[config.mk]
export PLATFORM = ihp-sg13g2
export DESIGN_NAME = vm_multi_ctrl
export DESIGN_NICKNAME = d
export VERILOG_FILES = /design/src/rtl/vm_multi_pkg.sv /design/src/rtl/vm_item_table.sv /design/src/rtl/vm_multi_ctrl.sv
export SDC_FILE = /design/constraint.sdc
export NUM_CORES = 1
export LEC_CHECK = 0
export ABC_CLOCK_PERIOD_IN_PS = 2650
export BUFFER_PORTS_ARGS = -buffer_cell sg13g2_buf_2
export CAP_MARGIN = 20
export CORE_UTILIZATION = 55
export DETAILED_ROUTE_END_ITERATION = 10
export PLACE_DENSITY = 0.8
export SETUP_SLACK_MARGIN = 0.02
export SLEW_MARGIN = 20
export SYNTH_ARGS = -nofsm -noshare
export SYNTH_HDL_FRONTEND = slang
export SYNTH_SLANG_ARGS = --single-unit
[constraint.sdc]
create_clock -name clk -period 2.65 [get_ports clk]
set_input_delay 0.265 -clock clk [delete_from_list [all_inputs] [get_ports clk]]
set_output_delay 0.265 -clock clk [all_outputs]
set_load 0.05 [all_outputs]
[src/rtl/vm_multi_pkg.sv]
// Shared types, coin encoding and coin valuation for the multi-slot vending controller.
package vm_multi_pkg;

  typedef enum logic [1:0] {
    ST_IDLE    = 2'b00,
    ST_VENDED  = 2'b01,
    ST_NOFUNDS = 2'b10,
    ST_SOLDOUT = 2'b11
  } status_e;

  typedef enum logic [1:0] {
    S_IDLE   = 2'b00,
    S_CREDIT = 2'b01,
    S_VEND   = 2'b10,
    S_RESULT = 2'b11
  } state_e;

  localparam logic [1:0] COIN_NONE = 2'b00;
  localparam logic [1:0] COIN_5    = 2'b01;
  localparam logic [1:0] COIN_10   = 2'b10;
  localparam logic [1:0] COIN_25   = 2'b11;

  function automatic logic [4:0] coin_value(input logic [1:0] code);
    case (code)
      COIN_5:  coin_value = 5'd5;
      COIN_10: coin_value = 5'd10;
      COIN_25: coin_value = 5'd25;
      default: coin_value = 5'd0;
    endcase
  endfunction

endpackage

[src/rtl/vm_item_table.sv]
// Per-slot stock/cost register file: one supplier write port, one vend decrement
// port, two read ports. A write to the slot being decremented takes priority.
module vm_item_table #(
  parameter int NUM_ITEMS = 8,
  parameter int COUNT_W   = 4,
  parameter int COST_W    = 8,
  parameter int ITEM_W    = $clog2(NUM_ITEMS)
) (
  input  logic               clk,
  input  logic               rst,
  input  logic               we,
  input  logic [ITEM_W-1:0]  waddr,
  input  logic [COUNT_W-1:0] wcount,
  input  logic [COST_W-1:0]  wcost,
  input  logic               dec,
  input  logic [ITEM_W-1:0]  daddr,
  input  logic [ITEM_W-1:0]  raddr_a,
  output logic [COUNT_W-1:0] count_a,
  output logic [COST_W-1:0]  cost_a,
  input  logic [ITEM_W-1:0]  raddr_b,
  output logic [COST_W-1:0]  cost_b
);

  logic [COUNT_W-1:0] stock_q [NUM_ITEMS];
  logic [COST_W-1:0]  cost_q  [NUM_ITEMS];

  always_ff @(posedge clk) begin
    if (rst) begin
      for (int i = 0; i < NUM_ITEMS; i++) begin
        stock_q[i] <= '0;
        cost_q[i]  <= '0;
      end
    end else begin
      for (int i = 0; i < NUM_ITEMS; i++) begin
        if (we && waddr == ITEM_W'(i)) begin
          stock_q[i] <= wcount;
          cost_q[i]  <= wcost;
        end else if (dec && daddr == ITEM_W'(i) && stock_q[i] != '0) begin
          stock_q[i] <= stock_q[i] - COUNT_W'(1);
        end
      end
    end
  end

  assign count_a = stock_q[raddr_a];
  assign cost_a  = cost_q[raddr_a];
  assign cost_b  = cost_q[raddr_b];

endmodule

[src/rtl/vm_multi_ctrl.sv]
// Multi-slot vending controller: coin credit, vend evaluation, restock arbitration.
// Optional refund/cancel input enabled by defining VM_REFUND_EN.
//
// state    | meaning
// S_IDLE   | no credit held
// S_CREDIT | credit held, accepting coins/select/restock
// S_VEND   | evaluate latched slot against stock and cost (one cycle)
// S_RESULT | outcome visible on status/product/change (one cycle)
module vm_multi_ctrl
  import vm_multi_pkg::*;
#(
  parameter int NUM_ITEMS = 8,
  parameter int COUNT_W   = 4,
  parameter int COST_W    = 8,
  parameter int BAL_W     = 16,
  parameter int ITEM_W    = $clog2(NUM_ITEMS)
) (
  input  logic               clk,
  input  logic               rst,
  input  logic [1:0]         coins,
  input  logic [ITEM_W-1:0]  buttons,
  input  logic               select,
  input  logic [ITEM_W-1:0]  item,
  input  logic [COUNT_W-1:0] count,
  input  logic [COST_W-1:0]  cost,
  input  logic               valid,
`ifdef VM_REFUND_EN
  input  logic               cancel,
`endif
  output logic [ITEM_W-1:0]  product,
  output logic [1:0]         status,
  output logic [BAL_W-1:0]   balance,
  output logic [COST_W-1:0]  info,
  output logic [BAL_W-1:0]   change
);

  localparam int CMP_W = (BAL_W > COST_W) ? BAL_W : COST_W;

  state_e             state, state_nxt;
  status_e            status_q;
  logic [ITEM_W-1:0]  slot_q;
  logic [COUNT_W-1:0] vend_count;
  logic [COST_W-1:0]  vend_cost, info_cost;
  logic [BAL_W:0]     bal_sum;
  logic [BAL_W-1:0]   bal_coin;
  logic [CMP_W-1:0]   bal_x, cost_x;
  logic               restock, vend_req, refund, in_stock, afford, vend_ok;

  vm_item_table #(
    .NUM_ITEMS(NUM_ITEMS), .COUNT_W(COUNT_W), .COST_W(COST_W), .ITEM_W(ITEM_W)
  ) u_table (
    .clk     (clk),
    .rst     (rst),
    .we      (restock),
    .waddr   (item),
    .wcount  (count),
    .wcost   (cost),
    .dec     (vend_ok),
    .daddr   (slot_q),
    .raddr_a (slot_q),
    .count_a (vend_count),
    .cost_a  (vend_cost),
    .raddr_b (buttons),
    .cost_b  (info_cost)
  );

  // Saturating accumulate; excess over the register range is discarded.
  assign bal_sum  = {1'b0, balance} + (BAL_W+1)'(coin_value(coins));
  assign bal_coin = bal_sum[BAL_W] ? '1 : bal_sum[BAL_W-1:0];

  assign bal_x    = CMP_W'(balance);
  assign cost_x   = CMP_W'(vend_cost);
  assign in_stock = (vend_count != '0);
  assign afford   = (bal_x >= cost_x);
  assign vend_ok  = (state == S_VEND) && in_stock && afford;

  always_ff @(posedge clk) begin
    if (rst) state <= S_IDLE;
    else     state <= state_nxt;
  end

  always_comb begin
    state_nxt = state;
    restock   = 1'b0;
    vend_req  = 1'b0;
    refund    = 1'b0;
    case (state)
      S_IDLE, S_CREDIT: begin
        restock = valid;
`ifdef VM_REFUND_EN
        refund  = cancel && (state == S_CREDIT);
`endif
        vend_req = select && !valid && !refund;
        if (vend_req)    state_nxt = S_VEND;
        else if (refund) state_nxt = S_IDLE;
        else             state_nxt = (bal_coin != '0) ? S_CREDIT : S_IDLE;
      end
      S_VEND:  state_nxt = S_RESULT;
      default: state_nxt = (bal_coin != '0) ? S_CREDIT : S_IDLE;
    endcase
  end

  always_ff @(posedge clk) begin
    if (rst) begin
      status_q <= ST_IDLE;
      product  <= '0;
      balance  <= '0;
      info     <= '0;
      change   <= '0;
      slot_q   <= '0;
    end else begin
      info   <= info_cost;
      change <= '0;
      if (vend_req) slot_q <= buttons;
      if (refund) begin
        balance  <= '0;
        change   <= balance;
        status_q <= ST_IDLE;
      end else if (state == S_VEND) begin
        if (!in_stock) begin
          status_q <= ST_SOLDOUT;
          balance  <= bal_coin;
        end else if (!afford) begin
          status_q <= ST_NOFUNDS;
          balance  <= bal_coin;
        end else begin
          // Coins landing during the vend cycle start the fresh post-vend credit.
          status_q <= ST_VENDED;
          product  <= slot_q;
          change   <= BAL_W'(bal_x - cost_x);
          balance  <= BAL_W'(coin_value(coins));
        end
      end else begin
        balance <= bal_coin;
      end
    end
  end

  assign status = status_q;

endmodule

[ihp-sg13g2_excerpts/config.mk]
# Some lines of ihp-sg13g2/config.mk
# The design's config.mk overrides what is set with ?=.
export DONT_USE_CELLS += \
sg13g2_lgcp_1 \
sg13g2_sighold \
sg13g2_slgcp_1 \
sg13g2_dfrbp_2
export IO_PLACER_V ?= Metal2
export IO_PLACER_H ?= Metal3
export MIN_ROUTING_LAYER    ?= Metal2
export MAX_ROUTING_LAYER    ?= Metal5
[ihp-sg13g2_excerpts/tech.lef]
# Some lines of ihp-sg13g2/lef/sg13g2_tech.lef
LAYER Metal2
  TYPE ROUTING ;
  DIRECTION VERTICAL ;
  PITCH 0.48 ;
  WIDTH 0.20 ;
END Metal2
LAYER Metal3
  TYPE ROUTING ;
  DIRECTION HORIZONTAL ;
  PITCH 0.42 ;
  WIDTH 0.20 ;
END Metal3
LAYER Metal4
  TYPE ROUTING ;
  DIRECTION VERTICAL ;
  PITCH 0.48 ;
  WIDTH 0.20 ;
END Metal4
LAYER Metal5
  TYPE ROUTING ;
  DIRECTION HORIZONTAL ;
  PITCH 0.42 ;
  WIDTH 0.20 ;
END Metal5
# Some lines of ihp-sg13g2/lef/sg13g2_stdcell.lef
SITE CoreSite
  CLASS CORE ;
  SIZE 0.48 BY 3.78 ;
END CoreSite
[ihp-sg13g2_excerpts/setRC.tcl]
# Some lines of ihp-sg13g2/setRC.tcl
# kohm/um and pF/um, for estimates until the routed wires are extracted.
set_layer_rc -layer Metal2 -resistance 2.53519E-03 -capacitance 1.69121E-04
set_layer_rc -layer Metal3 -resistance 1.54329E-03 -capacitance 1.82832E-04
set_layer_rc -layer Metal4 -resistance 6.31424E-04 -capacitance 1.66454E-04
set_layer_rc -layer Metal5 -resistance 6.84051E-04 -capacitance 8.57431E-05
set_wire_rc -signal -resistance 2.07259E-03 -capacitance 1.73072E-04
set_wire_rc -clock -resistance 2.48603E-03 -capacitance 1.44812E-04
[ihp-sg13g2_excerpts/cells.lib]
/* Parts of the Liberty data used for synthesis and timing (excerpt, values as in the source).
   Cells: for some kinds of gate, the type with the most total area after synthesis of the first
   run. Some cells of the worst setup path after layout of the first run are included. Some of that
   path's arcs have their delay table, with only the index points near the path's slews and loads.
   Where several tables fit an arc's edges, the slowest sets its delay; tables that set no delay on
   this path are left out. Everything else is left out. */
/* ihp-sg13g2/lib/sg13g2_stdcell_typ_1p20V_25C.lib */
library (sg13g2_stdcell_typ_1p20V_25C) {
  delay_model : table_lookup;
  capacitive_load_unit (1,pf);
  leakage_power_unit : "1pW";
  time_unit : "1ns";
  voltage_unit : "1V";
  input_threshold_pct_fall : 50;
  input_threshold_pct_rise : 50;
  nom_temperature : 25;
  nom_voltage : 1.2;
  output_threshold_pct_fall : 50;
  output_threshold_pct_rise : 50;
  slew_lower_threshold_pct_fall : 20;
  slew_lower_threshold_pct_rise : 20;
  slew_upper_threshold_pct_fall : 80;
  slew_upper_threshold_pct_rise : 80;
  operating_conditions (sg13g2_stdcell_typ_1p20V_25C) {
    process : 1;
    temperature : 25;
    voltage : 1.2;
  }
  lu_table_template (TIMING_DELAY_7x7ds1) {
    variable_1 : input_net_transition;
    variable_2 : total_output_net_capacitance;
  }
  cell (sg13g2_a221oi_1) {
    area : 14.5152;
    pin (Y) {
      direction : "output";
      function : "!((A1*A2)+(B1*B2)+C1)";
      timing () {
        related_pin : "A1";
        timing_sense : negative_unate;
        timing_type : combinational;
        when : "(A2 * B1 * !B2 * !C1)";
        cell_rise (TIMING_DELAY_7x7ds1) {
          index_1 ("0.0186, 0.0966, 0.174");
          index_2 ("0.001, 0.0234");
          values ( \
            "0.10679, 0.30735", \
            "0.135137, 0.3378", \
            "0.154811, 0.360753" \
          );
        }
      }
    }
    pin (A1) {
      direction : "input";
      capacitance : 0.00296655;
    }
    pin (A2) {
      direction : "input";
      capacitance : 0.00300247;
    }
    pin (B1) {
      direction : "input";
      capacitance : 0.00292453;
    }
    pin (B2) {
      direction : "input";
      capacitance : 0.00302059;
    }
    pin (C1) {
      direction : "input";
      capacitance : 0.0028559;
    }
  }
  cell (sg13g2_buf_1) {
    area : 7.2576;
    pin (X) {
      direction : "output";
      function : "A";
      timing () {
        related_pin : "A";
        timing_sense : positive_unate;
        timing_type : combinational;
        cell_fall (TIMING_DELAY_7x7ds1) {
          index_1 ("0.0186, 0.0966");
          index_2 ("0.0234, 0.039");
          values ( \
            "0.107891, 0.142774", \
            "0.142136, 0.177085" \
          );
        }
      }
    }
    pin (A) {
      direction : "input";
      capacitance : 0.00226339;
    }
  }
  cell (sg13g2_dfrbpq_1) {
    area : 48.9888;
    cell_leakage_power : 510.516;
    pin (Q) {
      direction : "output";
      function : "IQ";
      timing () {
        related_pin : "CLK";
        timing_sense : non_unate;
        timing_type : rising_edge;
        cell_rise (TIMING_DELAY_7x7ds1) {
          index_1 ("0.0186, 0.0966");
          index_2 ("0.0648, 0.108");
          values ( \
            "0.336742, 0.456284", \
            "0.374646, 0.494267" \
          );
        }
      }
    }
    pin (CLK) {
      direction : "input";
      capacitance : 0.00276968;
    }
    pin (D) {
      direction : "input";
      capacitance : 0.00141962;
    }
    pin (RESET_B) {
      direction : "input";
      capacitance : 0.00508666;
    }
    ff (IQ,IQN) {
      clear : "RESET_B'";
      clocked_on : "CLK";
      next_state : "D";
    }
  }
  cell (sg13g2_inv_1) {
    area : 5.4432;
    pin (Y) {
      direction : "output";
      function : "!(A)";
      timing () {
        related_pin : "A";
        timing_sense : negative_unate;
        timing_type : combinational;
        cell_fall (TIMING_DELAY_7x7ds1) {
          index_1 ("0.0966, 0.174, 0.3294");
          index_2 ("0.001, 0.0234");
          values ( \
            "0.0396842, 0.11785", \
            "0.0504068, 0.151895", \
            "0.0639681, 0.20284" \
          );
        }
      }
    }
    pin (A) {
      direction : "input";
      capacitance : 0.00286745;
    }
  }
  cell (sg13g2_mux2_1) {
    area : 18.144;
    pin (X) {
      direction : "output";
      function : "(!S*A0)+(S*A1)";
      timing () {
        related_pin : "S";
        timing_sense : negative_unate;
        timing_type : combinational;
        when : "(A0 * !A1)";
        cell_fall (TIMING_DELAY_7x7ds1) {
          index_1 ("0.174, 0.3294, 0.6408, 1.263");
          index_2 ("0.001, 0.0234, 0.039");
          values ( \
            "0.193266, 0.259153, 0.295551", \
            "0.223782, 0.289763, 0.326061", \
            "0.268417, 0.334422, 0.370815", \
            "0.330238, 0.396961, 0.433315" \
          );
        }
      }
    }
    pin (A0) {
      direction : "input";
      capacitance : 0.00278055;
    }
    pin (A1) {
      direction : "input";
      capacitance : 0.00288461;
    }
    pin (S) {
      direction : "input";
      capacitance : 0.00505031;
    }
  }
  cell (sg13g2_mux4_1) {
    area : 38.1024;
    cell_leakage_power : 464.975;
    pin (X) {
      direction : "output";
      function : "(A0*(!S0*!S1))+(A1*(S0*!S1))+(A2*(!S0*S1))+(A3*(S0*S1))";
    }
    pin (A0) {
      direction : "input";
      capacitance : 0.0027824;
    }
    pin (A1) {
      direction : "input";
      capacitance : 0.00275974;
    }
    pin (A2) {
      direction : "input";
      capacitance : 0.00278105;
    }
    pin (A3) {
      direction : "input";
      capacitance : 0.00284281;
    }
    pin (S0) {
      direction : "input";
      capacitance : 0.00824878;
    }
    pin (S1) {
      direction : "input";
      capacitance : 0.00501805;
    }
  }
  cell (sg13g2_nand2_1) {
    area : 7.2576;
    cell_leakage_power : 81.2456;
    pin (Y) {
      direction : "output";
      function : "!(A*B)";
    }
    pin (A) {
      direction : "input";
      capacitance : 0.00288593;
    }
    pin (B) {
      direction : "input";
      capacitance : 0.00297812;
    }
  }
  cell (sg13g2_nor2b_1) {
    area : 9.072;
    pin (Y) {
      direction : "output";
      function : "!(A+!B_N)";
      timing () {
        related_pin : "A";
        timing_sense : negative_unate;
        timing_type : combinational;
        cell_fall (TIMING_DELAY_7x7ds1) {
          index_1 ("0.0186, 0.0966");
          index_2 ("0.001, 0.0234");
          values ( \
            "0.0218649, 0.0737125", \
            "0.0430792, 0.119788" \
          );
        }
      }
    }
    pin (A) {
      direction : "input";
      capacitance : 0.00292348;
    }
    pin (B_N) {
      direction : "input";
      capacitance : 0.00226593;
    }
  }
  cell (sg13g2_o21ai_1) {
    area : 9.072;
    pin (Y) {
      direction : "output";
      function : "!((A1+A2)*B1)";
      timing () {
        related_pin : "A1";
        timing_sense : negative_unate;
        timing_type : combinational;
        cell_fall (TIMING_DELAY_7x7ds1) {
          index_1 ("0.174, 0.3294");
          index_2 ("0.001, 0.0234, 0.039");
          values ( \
            "0.089886, 0.206298, 0.274053", \
            "0.11147, 0.254549, 0.329951" \
          );
        }
      }
    }
    pin (A1) {
      direction : "input";
      capacitance : 0.00337155;
    }
    pin (A2) {
      direction : "input";
      capacitance : 0.0033406;
    }
    pin (B1) {
      direction : "input";
      capacitance : 0.00320963;
    }
  }
}
After elaboration in Yosys (flattened, before gate mapping)
Memories as Yosys holds them, arrays and structs flattened. A register that Yosys moved wholly into a read port is not among the register bits.
Cells that the tools add are included.
{ "word_totals": {"memories": 2, "input_bits": 24, "mem_bits_rw": 96, "word_cells": 207, "reg_bits": 42} }
{ "classes": {"n_eq_ne": 19, "magnitude_cmp": 1, "add_sub_neg": 10, "muxes": 98, "n_reduce_logical": 44, "bitwise": 27} }
{ "mem_list": {"columns": ["name", "words", "width", "rd", "rd_clocked_by_memory_dff", "wr", "line", "rtl"], "rows": [
  ["u_table.cost_q", 8, 8, 2, 2, 8, "vm_item_table.sv:25", "logic [COST_W-1:0] cost_q [NUM_ITEMS];"],
  ["u_table.stock_q", 8, 4, 9, 1, 8, "vm_item_table.sv:24", "logic [COUNT_W-1:0] stock_q [NUM_ITEMS];"]
]} }
{ "ops": {"columns": ["op", "count"], "rows": [
  ["$mux W16", 4],
  ["$mux W4", 16],
  ["$mux W8", 8],
  ["$mux W1", 61],
  ["$reduce_bool A4 Y1", 9],
  ["$sub A4 B1 Y4 const B", 8],
  ["$logic_and A1 B1 Y1", 27],
  ["$eq A3 B3 Y1 const B", 8],
  ["$or A1 B1 Y1", 24],
  ["$add A16 B5 Y17", 1],
  ["$ge A16 B8 Y1", 1],
  ["$reduce_bool A16 Y1", 1],
  ["$sub A16 B8 Y16", 1],
  ["$pmux W5 S3", 1],
  ["$eq A3 B2 Y1 const B", 4],
  ["$mux W3", 4],
  ["$eq A2 B2 Y1 const B", 3],
  ["$eq A3 B1 Y1 const B", 2],
  ["$logic_not A3 Y1", 2],
  ["$mux W2", 3],
  ["$eq A2 B1 Y1 const B", 2],
  ["$pmux W2 S2", 1],
  ["$reduce_or A4 Y1", 1],
  ["$not A1 Y1", 3],
  ["other kinds (4)", 4]
]} }

Depth between registers and ports, before layout
Gate-level depths: netlist of the first run.
{ "depth": {"depth_word": 10, "mapped_depth": 15} }

Modules after synthesis
From an unflattened synthesis of the first run, not the netlist that was laid out.
{ "unflattened": {"hier_cells": 1001, "hier_area_um2": 16735.4} }
{ "modules_own_cells": {"columns": ["mod", "n_inst", "area_per_inst_um2", "cells_each", "seq_area_each_um2"], "rows": [
  ["vm_item_table", 1, 11239.7, 640, 4702.9],
  ["vm_multi_ctrl", 1, 5495.7, 361, 2449.4]
]} }

Least setup slack after synthesis of the first run
Ideal clock, no wire load.
{ "synth_timing": {"path_kind": "register to register", "from": "reg (tool-made name)", "to": "mem u_table.stock_q[1][1]", "slack_ns": 0.614, "arrival_ns": 1.909, "stages_incl_launch_ff": 14, "path_cell_list": "dfrbpq_1 -> buf_16 -> buf_8 -> mux4_1 -> mux2_2 -> or2_1 -> a21oi_1 -> nand3_1 -> a21oi_2 -> o21ai_1 -> buf_4 -> nor4_2 -> mux2_1 -> o21ai_1"} }
{ "synth_lines": {"columns": ["element", "line"], "rows": [
  ["end: declaration", "vm_item_table.sv:24"]
]} }

The excerpt's cells in the synthesized netlist of the first run
{ "synth_cells_by_type": {"columns": ["cell_type", "count", "total_area_um2"], "rows": [
  ["dfrbpq_1", 149, 7299.3],
  ["nand2_1", 175, 1270.1],
  ["mux4_1", 30, 1143.1],
  ["o21ai_1", 117, 1061.4],
  ["buf_1", 72, 522.5],
  ["mux2_1", 18, 326.6],
  ["inv_1", 44, 239.5],
  ["a221oi_1", 13, 188.7],
  ["nor2b_1", 20, 181.4],
  ["types not in the excerpt (29)", 318, 3227.3],
  ["all cells", 956, 15460.0]
]} }

Slew, load and delay along the final worst setup path of the first run
With extracted wires. A load is pins plus wire; the timer also models wire resistance, so a delay can differ from the table's value at that load.
{ "layout_launch": {"path_kind": "register to register", "launch_clock_arrival_ns": 0.3730} }
{ "layout_arcs": {"columns": ["cell_type", "pins", "edge_in_out", "input_wire_delay_ns", "in_slew_ns", "fanout", "load_cap_pF", "cell_delay_ns", "t_out_ns"], "rows": [
  ["dfrbpq_1", "CLK -> Q", "rise -> rise", 0.0000, 0.0252, 8, 0.0856, 0.3970, 0.7700],
  ["buf_8", "A -> X", "rise -> rise", 0.0010, 0.3488, 8, 0.0538, 0.1793, 0.9503],
  ["nor2b_1", "A -> Y", "rise -> fall", 0.0010, 0.0514, 2, 0.0105, 0.0571, 1.0084],
  ["a221oi_1", "A1 -> Y", "fall -> rise", 0.0001, 0.0465, 3, 0.0196, 0.2842, 1.2928],
  ["o21ai_1", "A1 -> Y", "rise -> fall", 0.0003, 0.3004, 2, 0.0086, 0.1545, 1.4477],
  ["a221oi_1", "B1 -> Y", "fall -> rise", 0.0001, 0.0992, 3, 0.0154, 0.2537, 1.7015],
  ["a21oi_2", "A2 -> Y", "rise -> fall", 0.0001, 0.2506, 2, 0.0142, 0.1377, 1.8393],
  ["buf_1", "A -> X", "fall -> fall", 0.0003, 0.0839, 6, 0.0313, 0.1541, 1.9937],
  ["o21ai_1", "A1 -> Y", "fall -> rise", 0.0002, 0.1028, 7, 0.0337, 0.3290, 2.3229],
  ["mux2_1", "S -> X", "rise -> fall", 0.0006, 0.3540, 1, 0.0040, 0.2361, 2.5596],
  ["a221oi_1", "B1 -> Y", "fall -> rise", 0.0000, 0.0404, 1, 0.0038, 0.1284, 2.6880],
  ["inv_1", "A -> Y", "rise -> fall", 0.0000, 0.1201, 1, 0.0016, 0.0452, 2.7333]
]} }
{ "layout_capture": {"arrival_ns": 2.7333, "required_time_ns": 2.9067, "slack_ns": 0.1734} }

==> results of run 1 <==
## per-stage QoR
step | hold WS (ns) | utilization (%) | std cells | total power [W]
2_1_floorplan | 0.268 | - | 1104 | 0.00356
3_3_place_gp | 0.281 | 62.2 | 1154 | 0.00366
3_5_place_dp | 0.291 | 62.2 | 1154 | 0.00367
4_1_cts | 0.0833 | 68.0 | 1214 | 0.00626
5_1_grt | 0.0892 | 68.1 | 1218 | 0.00643
6_report | 0.110 | 68.1 | 1218 | 0.00625
## flip-flops by register name, summed over array words and instances (netlist names), named ones only
name / flops
u_table.cost_q: 64
u_table.stock_q: 32
balance: 16
change: 16
info: 8
product: 3
slot_q: 3
state: 2
status: 2
## metal layers
layer / track usage [%] / vias to the layer above / share of wire, %
Metal1: - / 3799 / -
Metal3: 16.2 / 211 / 45
Metal5: 0 / - / 0.15
Metal4: 0.215 / 3 / 3.6
Metal2: 24.9 / 3337 / 51
## cell type report
cell class	count	area [um^2]	share of cell area [%]
Tie cell	149	1080	5.85
Clock inverter	11	59.9	0.324
Timing Repair Buffer	137	1140	6.19
Clock buffer	49	1500	8.13
Sequential cell	149	7300	39.5
Inverter	44	240	1.29
Multi-Input combinational cell	679	7170	38.7
## path summary, 6_finish.rpt
kind,startpoint,endpoint,slack [ns],cells after the start
worst max-delay path,register,u_table.stock_q[2][1]$_SDFFCE_PN0P_,0.17,11
worst min-delay path,buttons[1],info[4]$_SDFF_PP0_,0.11,3
worst max register to register,register,u_table.stock_q[2][1]$_SDFFCE_PN0P_,0.17,11
worst min register to register,u_table.stock_q[4][2]$_SDFFCE_PN0P_,u_table.stock_q[4][2]$_SDFFCE_PN0P_,0.29,2
## tightest hold or removal path, delay by kind of cell
kind                   cells  cell delay (ns)
buffers and inverters      1             0.09
AOI/OAI and AO/OA          1             0.05
and+or+nand+nor            1             0.04
## cells in the final DEF, fill, tap and decap left out, types with 9 or more instances in the layout
master	count
o21ai_1	117
nor2_1	63
mux4_1	30
buf_1	65
a21oi_1	65
inv_1	55
nor4_1	9
nor3_1	30
nand3_1	14
tiehi	149
a221oi_1	13
xnor2_1	14
nor2b_1	20
nand2_1	175
a21o_1	17
a22oi_1	13
dfrbpq_1	149
nand2b_1	24
and2_1	14
mux2_1	18
buf_8	34
buf_16	16
buf_2	70
## cell families (layout without fill, tap and decap cells)
kind of cell,count (synthesis),after routing,synth area share (%)
buffers and inverters,127,241,6.38
muxes,50,50,9.76
other,1,149,0.0469
AOI/OAI and AO/OA,228,228,14.5
and+or+nand+nor,382,382,20.3
DFF,149,149,47.2
xor gates and xnor gates,19,19,1.78
## power by group
group	total (W)	switching [W]	internal, W
registers	0.00317	0.0000388	0.00313
logic	0.000494	0.000301	0.000193
clock network	0.00259	0.000791	0.00180
total	0.00625	0.00113	0.00512
==> out/metrics.yaml, run 1 <==
gp_congestion: 0.505
grt_util_all_layers_pct: 10.1
taps: 0
die_height_um: 203
antenna_found_initial: 0
synth-seq-cells: 149
ant_nets: 0
rows: 43
hold_viol: 0
numPortBuffers: 68
cp.required_ns: 2.91
fp.dieW_um: 203
wl_metal4_mm: 1.10
yosysTopAreaCell: "dfrbpq_1"
endpoint_kind: "register"
synth_cells: 956
setup_viol: 0
io_pins: 69
maxCapViolCount: 0
layout-drive-gt1-share_pct: 10.8
critPathLaunchType: "register"
maxSlewViolCount: 0
crit_chain: "buf_8, nor2b_1, a221oi_1, o21ai_1, a221oi_1, a21oi_2, buf_1, o21ai_1, mux2_1, a221oi_1, inv_1"
metal3_length_mm: 13.9
peakVddDrop_mv: 4.75
yosysTopAreaCellShare_pct: 47.2
yosysUniqueCellTypes: 38
cts_tree: "built"
yosys-top-cells-count: "nand2_1 (175), dfrbpq_1 (149), o21ai_1 (117)"
fin_ws_ns: 0.173
drc: 0
synth.yosys.seq_area_share_pct: 47.2
placed_cell_area_um2: 16900
fin_area_um2: 18500
insertion_delay_ns: 0.38
tightest_slew_ns: 0.437
hold_buffers: 0
crit_slowest_cell: "dfrbpq_1"
vias: 7350
area_growth_syn_to_layout_pct: 19.6
gr-total-overflow: 0
coreArea_um2: 27200
cts-buffers-inserted: 49
netlist_area_um2: 15500
synth-main-ff-cell: "dfrbpq_1"
power.leakage_nw: 653
cts_setup_buffers: 0
fin_crit_ns: 2.48
tns_ns: 0
wl_metal2_mm: 15.9
timing.fmax_mhz: 404
drv_fanout: 1
crit_fanout: 8
cts_buffer_depth: 3
cp_common_cell: "a221oi_1"
grt_pass1_vias: 7437
pre_cts_slack_ns: 0.176
min_path_type: "in2reg"
first_pass_iters: 4
max_stage_delay_ns: 0.40
slew_headroom_pct: 82.6
cts_resized: 0
synth.most_common_cell: "nand2_1"
cp_num_buf_inv: 3
die-area_um2: 41100
num-fill-cells: 1266
root_buffer: "buf_8"
arrival_ns: 2.73
detail_route.iter0.violations: 452
initial_core_util_pct: 56.9
ys_warn_count: 1
place.detailed.hpwl_mm: 23.6
via_per_inst: 6.03
rsz0062_at_grt: "no"
finClkSkew_ns: 0.0100
crit_family: "compound AO/OA/AOI/OAI gates"
totalWireLength_mm: 30.9
grt_first_pass_wirelength_mm: 48.8
violations: "max-fanout violations"
synth.area.top_cells: "dfrbpq_1 (47%), nand2_1 (8.2%), mux4_1 (7.4%)"
crit_type: "reg2reg"
diodes: 0
clkTransAtPathRegs_ns: 0.03
grt_max_degree: 17
clock-sinks: 149
nets: 1233
htreeDepth: 5
wl_per_cell_um: 25.4
power.density_nw_per_um2: 338
status: "finished with violations"
synth.avg_cell_area_um2: 16.2
post-route-period-util_pct: 93.5
Power figures use the tool's default switching activity.
==> inputs of run 2 (changes only) <==
- CORE_ASPECT_RATIO: default -> 2
==> run 2 against run 1 <==
  * The flow still finishes with violations (max-fanout violations)
  * Register-to-register slack improved by 0.05 ns
  * Combinational power rose by 1%
  * Utilization shrank 1.3 points
  * Setup slack improved by 0.047 ns
  * Sequential power about the same
  * Count of clock-buffer cells in the layout unchanged
  * Power grew 0.33%
  * Final area hardly changed
  * Flip-flop and latch count unchanged
  * Non-clock buffer count up 1
  * Die area increased by 1.7%
==> out/metrics.yaml, run 2 (synthesis gave the netlist of run 1 again) <==
layout-drive-gt1-share_pct: 10.8  # +0.073 points
numPortBuffers: 68  # unchanged
violations: "max-fanout violations"
die-area_um2: 41800  # +1.7%
wl_per_cell_um: 26.3  # +3.6%
wl_metal4_mm: 2.89  # +160%
coreArea_um2: 27700  # +1.9%
power_frac_comb_pct: 8.0  # about the same
tns_ns: 0  # unchanged
drv_fanout: 1  # unchanged
cts_resized: 0  # unchanged
final_util_pct: 66.8  # -1.3 points
crit_type: "reg2reg"
tightest_slew_ns: 0.409  # -0.0283 ns
power.density_nw_per_um2: 339  # +0.36%
root_buffer: "buf_8"
maxSlewViolCount: 0  # unchanged
crit_chain: "buf_1, o21ai_1, a221oi_1, nand2_1, a221oi_1, a21oi_2, buf_1, o21ai_1, mux2_1, a221oi_1, inv_1"
grt_max_degree: 17  # unchanged
vias: 7614  # +3.6%
metal3_length_mm: 11.4  # -18%
top_regs: "u_table.cost_q (64), u_table.stock_q (32)"
fp.dieW_um: 154  # -24%
slew_headroom_pct: 83.7  # +1.1 points
gr-total-overflow: 0  # unchanged
p_clk_share_pct: 41.6  # about the same
cts_setup_buffers: 0  # unchanged
nets: 1234  # +0.081%
reg2reg_slack_ns: 0.22  # +0.05 ns
min_path_type: "in2reg"
final_cell_mix: "nand2_1 (175), dfrbpq_1 (149), tiehi (149)"
regMostFlops: "u_table.cost_q"
internal_power_w: 0.00512  # about the same
cp.required_ns: 2.91  # about the same
multi_input_area_um2: 7170  # unchanged
totalWireLength_mm: 32.1  # +3.7%
finClkSkew_ns: 0.0100  # -0.0000532 ns
r2r.worst_path.cells: 11  # unchanged
final_common_cell: "nand2_1"
initial_core_util_pct: 55.9  # -1.1 points
p_seq_share_pct: 50.4  # -0.2 points
grt_util_all_layers_pct: 10.6  # +0.48 points
drc: 0  # unchanged
min_path_cells: 3  # unchanged
fin_ws_ns: 0.221  # +0.0472 ns
max_stage_delay_ns: 0.34  # -0.06 ns
num-fill-cells: 1326  # +4.7%
crit_family: "compound AO/OA/AOI/OAI gates"
rows: 62  # +44%
taps: 0  # unchanged
p_total_w: 0.00627  # +0.33%
area_growth_syn_to_layout_pct: 19.6  # about the same
timing.fmax_mhz: 412  # +1.9%
via_per_inst: 6.25  # +3.5%
fin_crit_ns: 2.43  # -0.0472 ns
gp_congestion: 0.471  # -6.8%
wl_metal2_mm: 17.8  # +12%
first_pass_iters: 5  # +1
setup_viol: 0  # unchanged
hold_viol: 0  # unchanged
clkTransAtPathRegs_ns: 0.03  # about the same
grt_first_pass_wirelength_mm: 50.2  # +2.9%
pre_cts_slack_ns: 0.253  # +0.0764 ns
cp_common_cell: "a221oi_1"
critPathLaunchType: "register"
place.detailed.hpwl_mm: 24.2  # +2.4%
swShare_pct: 18.4  # +0.28 points
grt_pass1_vias: 7220  # -2.9%
crit_slowest_cell: "o21ai_1"
hold_buffers: 0  # unchanged
status: "finished with violations"
detail_route.iter0.violations: 662  # +46%
rsz0062_at_grt: "no"
ff_latch_area_um2: 7300  # unchanged
io_pins: 69  # unchanged
cp_num_buf_inv: 3  # unchanged
insertion_delay_ns: 0.38  # about the same
netSwitchingPower_w: 0.00115  # +1.9%
worstHoldEndpoint: "info[3]$_SDFF_PP0_"
diodes: 0  # unchanged
arrival_ns: 2.68  # -0.05 ns
antenna_found_initial: 0  # unchanged
ant_nets: 0  # unchanged
post-route-period-util_pct: 91.7  # -1.8 points
largest_register_ffs: 64  # unchanged
htreeDepth: 5  # unchanged
cts_tree: "built"
endpoint_kind: "register"
power.leakage_nw: 683  # +4.6%
clock-sinks: 149  # unchanged
cts-buffers-inserted: 49  # unchanged
die_height_um: 272  # +34%
min_from: "buttons[1]"
r2r-end: "u_table.stock_q[2][1]$_SDFFCE_PN0P_"
peakVddDrop_mv: 5.57  # +17%
crit_fanout: 8  # unchanged
maxCapViolCount: 0  # unchanged
cts_buffer_depth: 3  # unchanged
-- run 2: cell types whose count changed in the layout (fill, tap and decap cells not counted), sizes merged --
| cell | before | now |
|---|---|---|
| buf | 186 | 187 |
-- run 2: cell type report --
cell class	count	area share (%)
clock buffers	49	8.13
multi-input cells	679	38.8
repair buffers	138	6.16
flip-flops and latches	149	39.5
tie cells	149	5.85
clock inverters	11	0.324
inverters	44	1.30
-- run 2: worst max path at each step --
stage | depth (start not counted) | slack, ns | start | end
floorplan | 13 | 0.61 | register | u_table.stock_q[1][1]$_SDFFCE_PN0P_
global placement | 11 | 0.33 | register | u_table.stock_q[3][1]$_SDFFCE_PN0P_
detailed placement | 11 | 0.25 | register | u_table.stock_q[3][1]$_SDFFCE_PN0P_
CTS | 11 | 0.21 | register | u_table.stock_q[3][1]$_SDFFCE_PN0P_
global route | 12 | 0.04 | register | u_table.stock_q[2][1]$_SDFFCE_PN0P_
finish | 11 | 0.22 | register | u_table.stock_q[2][1]$_SDFFCE_PN0P_
-- run 2: worst register-to-register path, stage delays in order (launching register included) --
cell and delay [ns]:
dfrbpq_1 0.22, buf_1 0.21, o21ai_1 0.11, a221oi_1 0.28
nand2_1 0.13, a221oi_1 0.29, a21oi_2 0.15, buf_1 0.16
o21ai_1 0.34, mux2_1 0.24, a221oi_1 0.13, inv_1 0.05
-- run 2: metal layers --
metal | up-vias | GRT usage, % | part of all wire [%]
Metal1 | 3812 | - | -
Metal2 | 3423 | 30.9 | 56
Metal3 | 377 | 12.7 | 35
Metal4 | 2 | 1.10 | 9.0
Metal5 | - | 0 | 0.028
-- run 2: power by group through the flow --
stage / clock, W / sequential [W] / combinational [W]
3_3_place_gp: 0 / 0.00319 / 0.000480
4_1_cts: 0.00262 / 0.00316 / 0.000494
2_1_floorplan: 0 / 0.00320 / 0.000358
5_1_grt: 0.00273 / 0.00317 / 0.000548
3_5_place_dp: 0 / 0.00319 / 0.000488
6_report: 0.00261 / 0.00316 / 0.000501
-- run 2: through the flow --
stage                     std cells  hold WS (ns)  instance area [um^2]
after floorplan                1104         0.268                 16500
after global routing           1219        0.0823                 18500
after detailed placement       1156         0.293                 16900
after CTS                      1216        0.0748                 18500
after global placement         1156         0.284                 16900
final                          1219         0.106                 18500
==> inputs of run 3 (changes only) <==
- RECOVER_POWER: default -> 25
==> run 3 against run 2 <==
  * The flow still finishes with violations (max-fanout violations)
  * Flip-flop and latch count is the same
  * Non-clock buffer count stayed put
  * Register-to-register slack barely moved
  * Maximum frequency fell by 0.11%
  * Largest power group unchanged
==> out/metrics.yaml, run 3 (synthesis gave the netlist of run 1 again) <==
post-route-period-util_pct: 91.8  # +0.10 points
die-area_um2: 41800  # unchanged
power.leakage_nw: 684  # +0.15%
largest_register_ffs: 64  # unchanged
critPathLaunchType: "register"
grt_util_all_layers_pct: 10.6  # unchanged
cts-buffers-inserted: 49  # unchanged
first_pass_iters: 5  # unchanged
final_common_cell: "nand2_1"
io_pins: 69  # unchanged
status: "finished with violations"
area_growth_syn_to_layout_pct: 19.1
arrival_ns: 2.69  # about the same
final_cell_mix: "nand2_1 (175), dfrbpq_1 (149), tiehi (149)"
power_frac_comb_pct: 7.9  # about the same
min_path_type: "in2reg"
coreArea_um2: 27700  # unchanged
fp.dieW_um: 154  # unchanged
taps: 0  # unchanged
rsz0062_at_grt: "no"
placed_cell_area_um2: 16900  # unchanged
die_height_um: 272  # unchanged
p_seq_share_pct: 50.5  # about the same
fin_crit_ns: 2.43  # +0.00269 ns
detail_route.iter0.violations: 671  # +1.4%
fin_ws_ns: 0.218  # -0.00269 ns
maxSlewViolCount: 0  # unchanged
cp.required_ns: 2.91  # about the same
cts_tree: "built"
rows: 62  # unchanged
swShare_pct: 18.4  # about the same
crit_slowest_cell: "o21ai_1"
cp_common_cell: "a221oi_1"
cts_resized: 0  # unchanged
layout-drive-gt1-share_pct: 7.30  # -3.5 points
internal_power_w: 0.00512  # about the same
via_per_inst: 6.26  # +0.24%
endpoint_kind: "register"
drv_fanout: 1  # unchanged
p_total_w: 0.00627  # about the same
grt_max_degree: 17  # unchanged
initial_core_util_pct: 55.9  # unchanged
netSwitchingPower_w: 0.00115  # about the same
max_stage_delay_ns: 0.34  # about the same
totalWireLength_mm: 32.0  # -0.26%
htreeDepth: 5  # unchanged
gp_congestion: 0.471  # unchanged
tns_ns: 0  # unchanged
wl_per_cell_um: 26.2  # -0.26%
grt_first_pass_wirelength_mm: 50.2  # unchanged
final_util_pct: 66.5  # -0.28 points
gr-total-overflow: 0  # unchanged
nets: 1234  # unchanged
setup_viol: 0  # unchanged
maxCapViolCount: 0  # unchanged
tightest_slew_ns: 0.404  # -0.00474 ns
drc: 0  # unchanged
crit_fanout: 8  # unchanged
place.detailed.hpwl_mm: 24.2  # unchanged
cts_buffer_depth: 3  # unchanged
pre_cts_slack_ns: 0.253  # unchanged
crit_type: "reg2reg"
numPortBuffers: 68  # unchanged
fin_area_um2: 18400  # -0.42%
diodes: 0  # unchanged
hold_viol: 0  # unchanged
finClkSkew_ns: 0.00902  # -0.000976 ns
clock-sinks: 149  # unchanged
antenna_found_initial: 0  # unchanged
top_regs: "u_table.cost_q (64), u_table.stock_q (32)"
insertion_delay_ns: 0.38  # about the same
hold_buffers: 0  # unchanged
timing.fmax_mhz: 411  # -0.11%
violations: "max-fanout violations"
slew_headroom_pct: 83.9  # +0.19 points
peakVddDrop_mv: 5.57  # about the same
clkTransAtPathRegs_ns: 0.03  # about the same
cts_setup_buffers: 0  # unchanged
vias: 7632  # +0.24%
ant_nets: 0  # unchanged
p_clk_share_pct: 41.6  # about the same
regMostFlops: "u_table.cost_q"
crit_chain: "buf_1, o21ai_1, a221oi_1, nand2_1, a221oi_1, a21oi_2, buf_1, o21ai_1, mux2_1, a221oi_1, inv_1"
power.density_nw_per_um2: 340  # +0.36%
root_buffer: "buf_8"
num-fill-cells: 1339  # +0.98%
grt_pass1_vias: 7220  # unchanged
==> run 3: metal layers <==
metal   track usage (%)  wire [um]
Metal2             30.9      17800
Metal3             12.7      11300
Metal4             1.10       2960
Metal5                0          0
==> run 3: worst max-delay path: cells and delay by family, from the launching register on <==
| kind | cells | cell delay [ns] |
|---|---|---|
| muxes | 1 | 0.24 |
| AOI/OAI and AO/OA | 6 | 1.31 |
| DFF | 1 | 0.22 |
| buffers and inverters | 3 | 0.42 |
| and+or+nand+nor | 1 | 0.13 |
==> run 3: worst paths after layout <==
path | from | end | slack (ns) | cells after the start
worst min-delay path | buttons[1] | info[3]$_SDFF_PP0_ | 0.11 | 3
worst max-delay path | register | u_table.stock_q[2][1]$_SDFFCE_PN0P_ | 0.22 | 11
worst max register to register | register | u_table.stock_q[2][1]$_SDFFCE_PN0P_ | 0.22 | 11
worst min register to register | u_table.stock_q[4][3]$_SDFFCE_PN0P_ | u_table.stock_q[4][3]$_SDFFCE_PN0P_ | 0.30 | 2
==> run 3: layout make-up <==
| type | count | area (um^2) | area share (%) |
|---|---|---|---|
| clock inverter | 11 | 59.9 | 0.325 |
| clock buffer | 49 | 1500 | 8.17 |
| sequential | 149 | 7300 | 39.6 |
| timing repair buffer | 138 | 1060 | 5.76 |
| tie | 149 | 1080 | 5.87 |
| inverter | 44 | 240 | 1.30 |
| multi-input combinational | 679 | 7170 | 38.9 |
==> run 3: power groups by stage <==
stage	logic, W	clock network (W)	registers [W]
global placement	0.000480	0	0.00319
floorplan	0.000358	0	0.00320
CTS	0.000494	0.00262	0.00316
global route	0.000544	0.00273	0.00317
detailed placement	0.000488	0	0.00319
finish	0.000498	0.00261	0.00316
==> run 3: metrics by stage <==
stage / hold slack (ns) / instances
3_5_place_dp: 0.293 / 1156
5_1_grt: 0.0823 / 1219
3_3_place_gp: 0.284 / 1156
4_1_cts: 0.0748 / 1216
6_report: 0.106 / 1219
2_1_floorplan: 0.268 / 1104
